**config.mk**
```make
export PLATFORM = ihp-sg13g2
export DESIGN_NAME = eth_frame_tx
export DESIGN_NICKNAME = d
export VERILOG_FILES = /design/src/rtl/eth_frame_tx.sv
export SDC_FILE = /design/constraint.sdc
export NUM_CORES = 1
export LEC_CHECK = 0
export BUFFER_PORTS_ARGS = -buffer_cell sg13g2_buf_2
export CORE_ASPECT_RATIO = 1.4
export CORE_MARGIN = 22
export CORE_UTILIZATION = 55
export DETAILED_ROUTE_END_ITERATION = 16
export GPL_TIMING_DRIVEN = 0
export PLACE_DENSITY_LB_ADDON = 0.1
export SKIP_CTS_REPAIR_TIMING = 1
export SLEW_MARGIN = 25
export SYNTH_ARGS = -nofsm -noshare
export SYNTH_HDL_FRONTEND = slang
export SYNTH_SLANG_ARGS = --single-unit
```
**constraint.sdc**
```tcl
create_clock -name i_clk125 -period 2.11 [get_ports i_clk125]
set_input_delay 0 -clock i_clk125 [delete_from_list [all_inputs] [get_ports i_clk125]]
set_output_delay 0 -clock i_clk125 [all_outputs]
set_load 0.1 [all_outputs]
```
**src/rtl/eth_frame_tx.sv**
```systemverilog
// rtl/eth_frame_tx.sv - Ethernet II frame transmitter with RGMII-style DDR nibble output
//
// Builds one frame per accepted start request:
//   7x 55 preamble, D5 SFD, DA, SA, [802.1Q tag], EtherType, 16-bit sequence number,
//   payload read from external block RAM, zero padding up to the 64-byte minimum,
//   CRC-32 FCS (complemented, low byte first), then an inter-frame gap with busy held.
//
// Optional feature macro: ETH_TX_VLAN_EN
//   defined   : 4-byte tag (8100, VLAN_TCI) between SA and EtherType, pad threshold 40
//   undefined : no tag, VLAN_TCI unused, pad threshold 44
//
// Ports:
//   i_clk125     125 MHz byte clock
//   i_rst_n      asynchronous active-low reset
//   i_start      one-cycle frame request, honoured only while o_busy = 0
//   i_start_buf  payload buffer index, sampled with i_start (>= NBUF selects buffer 0)
//   i_len        payload length in bytes, sampled with i_start (clamped to PAYLOAD_MAX)
//   o_busy       high from accepted start through the last IFG cycle
//   o_done       one-cycle pulse on the first IFG cycle
//   o_seq        sequence number the next frame will carry
//   o_rd_addr    {buffer, byte offset} to the payload RAM
//   i_rd_data    payload RAM data, valid one cycle after o_rd_addr
//   o_txctl      RGMII TX_CTL (TX_EN only, TX_ER never asserted)
//   o_txd        RGMII TXD: clock high -> byte[3:0], clock low -> byte[7:4]

module eth_frame_tx #(
    parameter int          PAYLOAD_MAX = 1024,
    parameter int          NBUF        = 2,
    parameter logic [47:0] DST_MAC     = 48'h88dab8bf08,
    parameter logic [47:0] SRC_MAC     = 48'h666666666666,
    parameter logic [15:0] ETHERTYPE   = 16'h1919,
    parameter int          IFG_BYTES   = 12,
    parameter logic [15:0] VLAN_TCI    = 16'h0000,
    localparam int         BUF_W       = (NBUF > 1) ? $clog2(NBUF) : 1,
    localparam int         OFF_W       = $clog2(PAYLOAD_MAX),
    localparam int         LEN_W       = OFF_W + 1
) (
    input  logic                   i_clk125,
    input  logic                   i_rst_n,
    input  logic                   i_start,
    input  logic [BUF_W-1:0]       i_start_buf,
    input  logic [LEN_W-1:0]       i_len,
    output logic                   o_busy,
    output logic                   o_done,
    output logic [15:0]            o_seq,
    output logic [BUF_W+OFF_W-1:0] o_rd_addr,
    input  logic [7:0]             i_rd_data,
    output logic                   o_txctl,
    output logic [3:0]             o_txd
);

`ifdef ETH_TX_VLAN_EN
    localparam int                  HDR_LEN = 18;
    localparam int                  PAD_MIN = 40;
    localparam logic [HDR_LEN*8-1:0] HDR    = {DST_MAC, SRC_MAC, 16'h8100, VLAN_TCI, ETHERTYPE};
`else
    localparam int                  HDR_LEN = 14;
    localparam int                  PAD_MIN = 44;
    localparam logic [HDR_LEN*8-1:0] HDR    = {DST_MAC, SRC_MAC, ETHERTYPE};

    // VLAN_TCI has no role in the untagged build; folded into a dangling constant.
    logic w_unused_vlan;
    assign w_unused_vlan = ^VLAN_TCI;
`endif

    localparam logic [BUF_W:0] NBUF_EXT = (BUF_W + 1)'(NBUF);

    typedef enum logic [3:0] {
        S_IDLE,
        S_PRE,
        S_SFD,
        S_HDR,
        S_SEQ,
        S_PAY,
        S_PAD,
        S_FCS,
        S_IFG
    } state_t;

    state_t           r_state;
    logic [LEN_W-1:0] r_cnt;
    logic [LEN_W-1:0] r_len;
    logic [LEN_W-1:0] r_pad;
    logic [BUF_W-1:0] r_buf;
    logic [OFF_W-1:0] r_off;
    logic [15:0]      r_seq;
    logic [15:0]      r_seq_cap;
    logic [31:0]      r_crc;
    logic [7:0]       r_tx;
    logic             r_txctl;
    logic             r_busy;
    logic             r_done;

    logic [LEN_W-1:0] w_len;
    logic [LEN_W-1:0] w_pad;
    logic [BUF_W-1:0] w_buf;
    logic [7:0]       w_hdr_byte;
    logic [7:0]       w_byte;
    logic             w_off_more;

    // Reflected CRC-32 (poly EDB88320), one byte, LSB first.
    function automatic logic [31:0] crc32_byte(input logic [31:0] c, input logic [7:0] d);
        logic [31:0] x;
        x = c ^ {24'h0, d};
        for (int i = 0; i < 8; i++) begin
            x = x[0] ? ((x >> 1) ^ 32'hEDB88320) : (x >> 1);
        end
        return x;
    endfunction

    // Request sanitising: oversize lengths clamp, out-of-range buffers fall back to 0.
    always_comb begin
        w_len = (i_len > LEN_W'(PAYLOAD_MAX)) ? LEN_W'(PAYLOAD_MAX) : i_len;
        w_pad = (w_len < LEN_W'(PAD_MIN)) ? (LEN_W'(PAD_MIN) - w_len) : '0;
        w_buf = ({1'b0, i_start_buf} >= NBUF_EXT) ? '0 : i_start_buf;
    end

    always_comb begin
        w_hdr_byte = 8'h00;
        for (int k = 0; k < HDR_LEN; k++) begin
            if (r_cnt == LEN_W'(k)) begin
                w_hdr_byte = HDR[(HDR_LEN-1-k)*8 +: 8];
            end
        end
    end

    // Byte to be loaded into the tx register at the next edge, for the current phase.
    always_comb begin
        w_byte = 8'h00;
        case (r_state)
            S_PRE: w_byte = 8'h55;
            S_SFD: w_byte = 8'hD5;
            S_HDR: w_byte = w_hdr_byte;
            S_SEQ: w_byte = r_cnt[0] ? r_seq_cap[7:0] : r_seq_cap[15:8];
            S_PAY: w_byte = i_rd_data;
            S_FCS: begin
                case (r_cnt[1:0])
                    2'd0:    w_byte = ~r_crc[7:0];
                    2'd1:    w_byte = ~r_crc[15:8];
                    2'd2:    w_byte = ~r_crc[23:16];
                    default: w_byte = ~r_crc[31:24];
                endcase
            end
            default: w_byte = 8'h00;
        endcase
    end

    // RAM is read two edges ahead of the tx register: the address issued on the edge
    // that loads SEQ MSB is consumed on the edge that loads the first payload byte.
    assign w_off_more = ((LEN_W'(r_off) + LEN_W'(1)) < r_len);

    always_ff @(posedge i_clk125 or negedge i_rst_n) begin
        if (!i_rst_n) begin
            r_state   <= S_IDLE;
            r_cnt     <= '0;
            r_len     <= '0;
            r_pad     <= '0;
            r_buf     <= '0;
            r_off     <= '0;
            r_seq     <= 16'h0000;
            r_seq_cap <= 16'h0000;
            r_crc     <= 32'hFFFF_FFFF;
            r_tx      <= 8'h00;
            r_txctl   <= 1'b0;
            r_busy    <= 1'b0;
            r_done    <= 1'b0;
        end else begin
            r_done <= 1'b0;
            r_cnt  <= r_cnt + LEN_W'(1);

            case (r_state)
                S_IDLE: begin
                    r_tx    <= 8'h00;
                    r_txctl <= 1'b0;
                    r_cnt   <= '0;
                    if (i_start) begin
                        r_state   <= S_PRE;
                        r_busy    <= 1'b1;
                        r_len     <= w_len;
                        r_pad     <= w_pad;
                        r_buf     <= w_buf;
                        r_seq_cap <= r_seq;
                        r_crc     <= 32'hFFFF_FFFF;
                    end
                end

                S_PRE: begin
                    r_tx    <= w_byte;
                    r_txctl <= 1'b1;
                    if (r_cnt == LEN_W'(6)) begin
                        r_state <= S_SFD;
                        r_cnt   <= '0;
                    end
                end

                S_SFD: begin
                    r_tx    <= w_byte;
                    r_txctl <= 1'b1;
                    r_state <= S_HDR;
                    r_cnt   <= '0;
                end

                S_HDR: begin
                    r_tx    <= w_byte;
                    r_txctl <= 1'b1;
                    r_crc   <= crc32_byte(r_crc, w_byte);
                    if (r_cnt == LEN_W'(HDR_LEN - 1)) begin
                        r_state <= S_SEQ;
                        r_cnt   <= '0;
                    end
                end

                S_SEQ: begin
                    r_tx    <= w_byte;
                    r_txctl <= 1'b1;
                    r_crc   <= crc32_byte(r_crc, w_byte);
                    if (r_cnt == LEN_W'(0)) begin
                        r_off <= '0;
                    end else begin
                        if (w_off_more) begin
                            r_off <= r_off + OFF_W'(1);
                        end
                        r_cnt <= '0;
                        if (r_len != '0) begin
                            r_state <= S_PAY;
                        end else if (r_pad != '0) begin
                            r_state <= S_PAD;
                        end else begin
                            r_state <= S_FCS;
                        end
                    end
                end

                S_PAY: begin
                    r_tx    <= w_byte;
                    r_txctl <= 1'b1;
                    r_crc   <= crc32_byte(r_crc, w_byte);
                    if (w_off_more) begin
                        r_off <= r_off + OFF_W'(1);
                    end
                    if (r_cnt == r_len - LEN_W'(1)) begin
                        r_cnt   <= '0;
                        r_state <= (r_pad != '0) ? S_PAD : S_FCS;
                    end
                end

                S_PAD: begin
                    r_tx    <= w_byte;
                    r_txctl <= 1'b1;
                    r_crc   <= crc32_byte(r_crc, w_byte);
                    if (r_cnt == r_pad - LEN_W'(1)) begin
                        r_cnt   <= '0;
                        r_state <= S_FCS;
                    end
                end

                S_FCS: begin
                    r_tx    <= w_byte;
                    r_txctl <= 1'b1;
                    if (r_cnt == LEN_W'(3)) begin
                        r_cnt   <= '0;
                        r_state <= S_IFG;
                        r_seq   <= r_seq + 16'd1;
                    end
                end

                S_IFG: begin
                    r_tx    <= 8'h00;
                    r_txctl <= 1'b0;
                    r_done  <= (r_cnt == LEN_W'(0));
                    if (r_cnt == LEN_W'(IFG_BYTES - 1)) begin
                        r_cnt   <= '0;
                        r_state <= S_IDLE;
                        r_busy  <= 1'b0;
                    end
                end

                default: begin
                    r_state <= S_IDLE;
                    r_cnt   <= '0;
                    r_busy  <= 1'b0;
                    r_txctl <= 1'b0;
                end
            endcase
        end
    end

    assign o_busy    = r_busy;
    assign o_done    = r_done;
    assign o_seq     = r_seq;
    assign o_rd_addr = {r_buf, r_off};
    assign o_txctl   = r_txctl;
    // DDR nibble select on clock level; in silicon this maps onto an output DDR cell.
    assign o_txd     = i_clk125 ? r_tx[3:0] : r_tx[7:4];

endmodule

```
# After elaboration in Yosys (flattened, before gate mapping)
# Cells that the tools add are included.
dict set report op_classes {
  bitwise_logic 14
  n_eq_ne 33
  n_addsub 7
  muxes 57
  n_reduce_logical 16
  n_lt_le_gt_ge 3
}
# cell count
set op_table {}
lappend op_table {{32-bit two-way mux} 9}
lappend op_table {{8-bit two-way mux} 14}
lappend op_table {{13-bit NOT with 14-bit output} 8}
lappend op_table {{11-bit two-way mux} 9}
lappend op_table {{11-bit one-hot mux with 7 select lines} 1}
lappend op_table {{11-bit by 4-bit == test with 1-bit output, second input constant} 6}
lappend op_table {{32-bit one-hot mux with 2 select lines} 1}
lappend op_table {{8-bit one-hot mux with 6 select lines} 1}
lappend op_table {{11-bit by 3-bit == test with 1-bit output, second input constant} 4}
lappend op_table {{4-bit two-way mux} 9}
lappend op_table {{4-bit one-hot mux with 9 select lines} 1}
lappend op_table {{8-bit NOT} 4}
lappend op_table {{32-bit by 8-bit XOR with 32-bit output} 1}
lappend op_table {{8-bit one-hot mux with 3 select lines} 1}
lappend op_table {{11-bit == test} 2}
lappend op_table {{11-bit by 2-bit == test with 1-bit output, second input constant} 2}
lappend op_table {{11-bit nonzero test} 2}
lappend op_table {{11-bit by 1-bit subtractor with 11-bit output, second input constant} 2}
lappend op_table {{10-bit two-way mux} 2}
lappend op_table {{10-bit one-hot mux with 2 select lines} 1}
lappend op_table {{16-bit by 1-bit adder with 16-bit output, second input constant} 1}
lappend op_table {{4-bit by 3-bit == test with 1-bit output, second input constant} 4}
lappend op_table {{2-bit != test, second input constant} 8}
lappend op_table {{8-bit one-hot mux with 2 select lines} 1}
lappend op_table {{other kinds (27)} 36}
dict set report word_totals {
  wordCells 143
  ff_bits 123
  output_inout_bits 34
  in_bits 23
}

# Longest topological paths before layout
dict set report depth {
  ltp_word 33
  depth_mapped 15
  depth_no_buf 10
}

==> flow_metrics.env <==
export IMPL_status="complete, but fails checks"
export IMPL_final_area_um2=17900
export IMPL_avgSynthCellArea_um2=15.9
export IMPL_routed_via_density=6.73
export IMPL_fin_nets=1167
export IMPL_grt_pass1_wl_um=48100
export IMPL_placed_area_um2=14300
export IMPL_critPathTopFamily="simple AND/OR/NAND/NOR gates"
export IMPL_cp_slowest_stage_delay_ns=0.25
export IMPL_dieArea_um2=40300
export IMPL_cp_max_fo=6
export IMPL_period_needed_ns=2.37
export IMPL_dr_pass1_iters=5
export IMPL_grt_pass1_vias=6674
export IMPL_dieWidth_um=176
export IMPL_grt_max_degree=17
export IMPL_grt_use_total=0.110
export IMPL_synth_nets=869
export IMPL_setup_slack_ns=-0.261
export IMPL_ff2ff_path_depth=14
export IMPL_clkTransAtPathRegs_ns=0.02
export IMPL_r2r_start="r_cnt[9]$_DFF_PN0_"
export IMPL_crit_type="reg -> reg"
export IMPL_route_metal4_wl_um=4280
export IMPL_critPathBufInv=4
export IMPL_drc=0
export IMPL_synth_area_leaders="dfrbpq_1 43%, xnor2_1 7.5%, o21ai_1 7.2%"
export IMPL_antenna_found_initial=0
export IMPL_design_core_area_um2=23900
export IMPL_synth_top_area_share=0.431
export IMPL_tightest_slew_ns=0.401
export IMPL_place_gp_congestion=0.511
export IMPL_crit_start="r_cnt[9]$_DFF_PN0_"
export IMPL_ys_types=37
export IMPL_wl_per_cell_um=30.1
export IMPL_wl_metal2_um=18500
export IMPL_critPathRequiredTime_ns=2.43
export IMPL_fanout_violations=1
export IMPL_finalClockSkew_ns=0.0174
export IMPL_rsz0062_at_grt="true"
export IMPL_synth_seq_area_share=0.431
export IMPL_min_path_type="in -> async"
export IMPL_routed_wl_um=34800
export IMPL_arrival_ns=2.69
export IMPL_detail_route_antenna_nets=0
export IMPL_crit_cells=14
export IMPL_synth_cell_area_um2=13400
export IMPL_cpMostUsedCell="nand4_1"
export IMPL_io_buffers=56
export IMPL_finalSetupViolCount=20
export IMPL_tap_cells=0
export IMPL_startpoint_type="register"
export IMPL_slew_violations=0
export IMPL_violations="max-fanout violations, negative setup slack"
export IMPL_maxCapViolCount=0
export IMPL_r2r_end="o_seq[14]$_DFFE_PN0P_"
export IMPL_synth_top_cell_by_area="dfrbpq_1"
export IMPL_slew_headroom=0.840
export IMPL_start_util=0.562
export IMPL_drive_gt1_frac=0.190
export IMPL_path_cells="buf_8, nor4_2, buf_2, nand4_1, a22oi_1, nand4_1, buf_2, nor4_2, and4_2, nand4_1, nor2_2, buf_1, nand2_1, xnor2_1"
export IMPL_reg2reg_slack_ns=-0.26
export IMPL_ys_warn_count=1
export IMPL_drt_iter0_markers=649
export IMPL_period_share=1.12
export IMPL_cts_tree="done"
export IMPL_fmax_mhz=422
export IMPL_antenna_cells=0
export IMPL_routed_wl_metal3_um=11900
export IMPL_area_growth_syn_to_layout_pct=33.2
export IMPL_clk_latency_ns=0.44
export IMPL_dp_hpwl_um=23900
export IMPL_hold_ws_ns=0.0392
export IMPL_yosys_register_bits=118
export IMPL_ios=57
export IMPL_endpoint_kind="register"
export IMPL_hold_violations=0
export IMPL_die_h_um=229
export IMPL_worstSetupEndpoint="o_seq[14]$_DFFE_PN0P_"
export IMPL_overflow=0
export IMPL_synthCells=846
export IMPL_fp_row_count=48
export IMPL_vias=7755
export IMPL_cp_slowest_cell="and4_2"
-- worst min-delay path by stage --
stage            startpoint                     to  slack (ns)  cells after the start
5_1_grt        i_rd_data[6]    r_tx[6]$_DFFE_PN0P_        0.04                      6
3_3_place_gp       i_len[7]   r_len[7]$_DFFE_PN0P_        0.18                      3
3_5_place_dp       i_len[8]   r_len[8]$_DFFE_PN0P_        0.19                      3
4_1_cts            i_len[8]   r_len[8]$_DFFE_PN0P_       -0.26                      3
2_1_floorplan       i_rst_n     o_busy$_DFFE_PN0P_         0.1                      0
6_report            i_rst_n  r_len[10]$_DFFE_PN0P_        0.04                      2
-- cell type report --
type	instances	area, µm²
sequential	118	5800
clock buffer	66	1850
buffer	59	679
clock inverter	10	54.4
multi-input combinational	623	6900
timing repair buffer	245	2400
fill	969	5990
inverter	32	187
-- cell usage after synthesis --
cell type and n:
buf_16 2, nor4_1 7, o21ai_1 107, nand2_1 72, dfrbpq_1 118, nor2_2 1
inv_2 1, nand2b_1 17, a221oi_1 12, or2_1 10, nor2b_1 12, nand2b_2 1
nor3_1 26, xor2_1 53, and4_1 2, a21oi_1 29, inv_1 31, nor4_2 3
nand4_1 15, nor2b_2 1, xnor2_1 69, nor2_1 46, buf_2 10, and3_1 2
or4_1 1, buf_8 2, nand3_1 52, buf_1 59, nand3b_1 2, a21o_1 14
or3_1 2, a22oi_1 12, and2_1 22, mux4_1 7, and4_2 1, mux2_1 24
nor3_2 1
-- flip-flops by register name, indices dropped and copies added (netlist names), 4 cells and up --
name,flops
r_pad,6
r_state,4
r_cnt,11
r_tx,8
r_crc,32
r_len,11
o_seq,16
r_off,10
r_seq_cap,16
-- placed cells by master, fill, tap and decap left out, types with 25 or more instances in the layout --
cell      synthesis  routed
xor2_1           53      53
inv_1            31      41
dfrbpq_1        118     108
nand3_1          52      52
buf_8             2      58
buf_2            10      88
xnor2_1          69      69
o21ai_1         107     107
nor2_1           46      42
buf_16            2      25
buf_1            59     177
nand2_1          72      69
-- worst register-to-register path: cells and delay by family (launching register included) --
family	cells	stage delay, ns
buffers and inverters	4	0.46
xor gates and xnor gates	1	0.10
DFF	1	0.17
AOI/OAI and AO/OA	1	0.21
and+or+nand+nor	8	1.32
-- per-stage QoR --
step	setup TNS [ns]	instances	util	setup WS [ns]
after global placement	-15.67	902	0.584	-0.808
after floorplan	0	846	-	0.00220
after global routing	-4.93	1153	0.749	-0.411
final	-1.55	1153	0.749	-0.261
after CTS	-32.30	1031	0.679	-0.993
after detailed placement	-30.96	958	0.601	-0.979
-- routing by layer --
| layer | GRT usage | vias to the layer above | part of all wire |
|---|---|---|---|
| Metal1 | - | 3606 | - |
| Metal2 | 0.316 | 3608 | 0.53 |
| Metal3 | 0.132 | 535 | 0.34 |
| Metal4 | 0.0166 | 6 | 0.12 |
| Metal5 | 0 | - | 0.0019 |
-- logic make-up after synthesis --
| logic type | count (synthesis) | synth area share |
|---|---|---|
| AND/OR/NAND/NOR | 296 | 0.195 |
| AO/OA/AOI/OAI | 174 | 0.128 |
| XOR/XNOR | 122 | 0.132 |
| flip-flops | 118 | 0.431 |
| buffers and inverters | 105 | 0.0621 |
| multiplexers | 31 | 0.0523 |
Power is left out: the tool's default activity adds up to more than one toggle a clock period on the data nets, which glitch-free logic cannot reach.
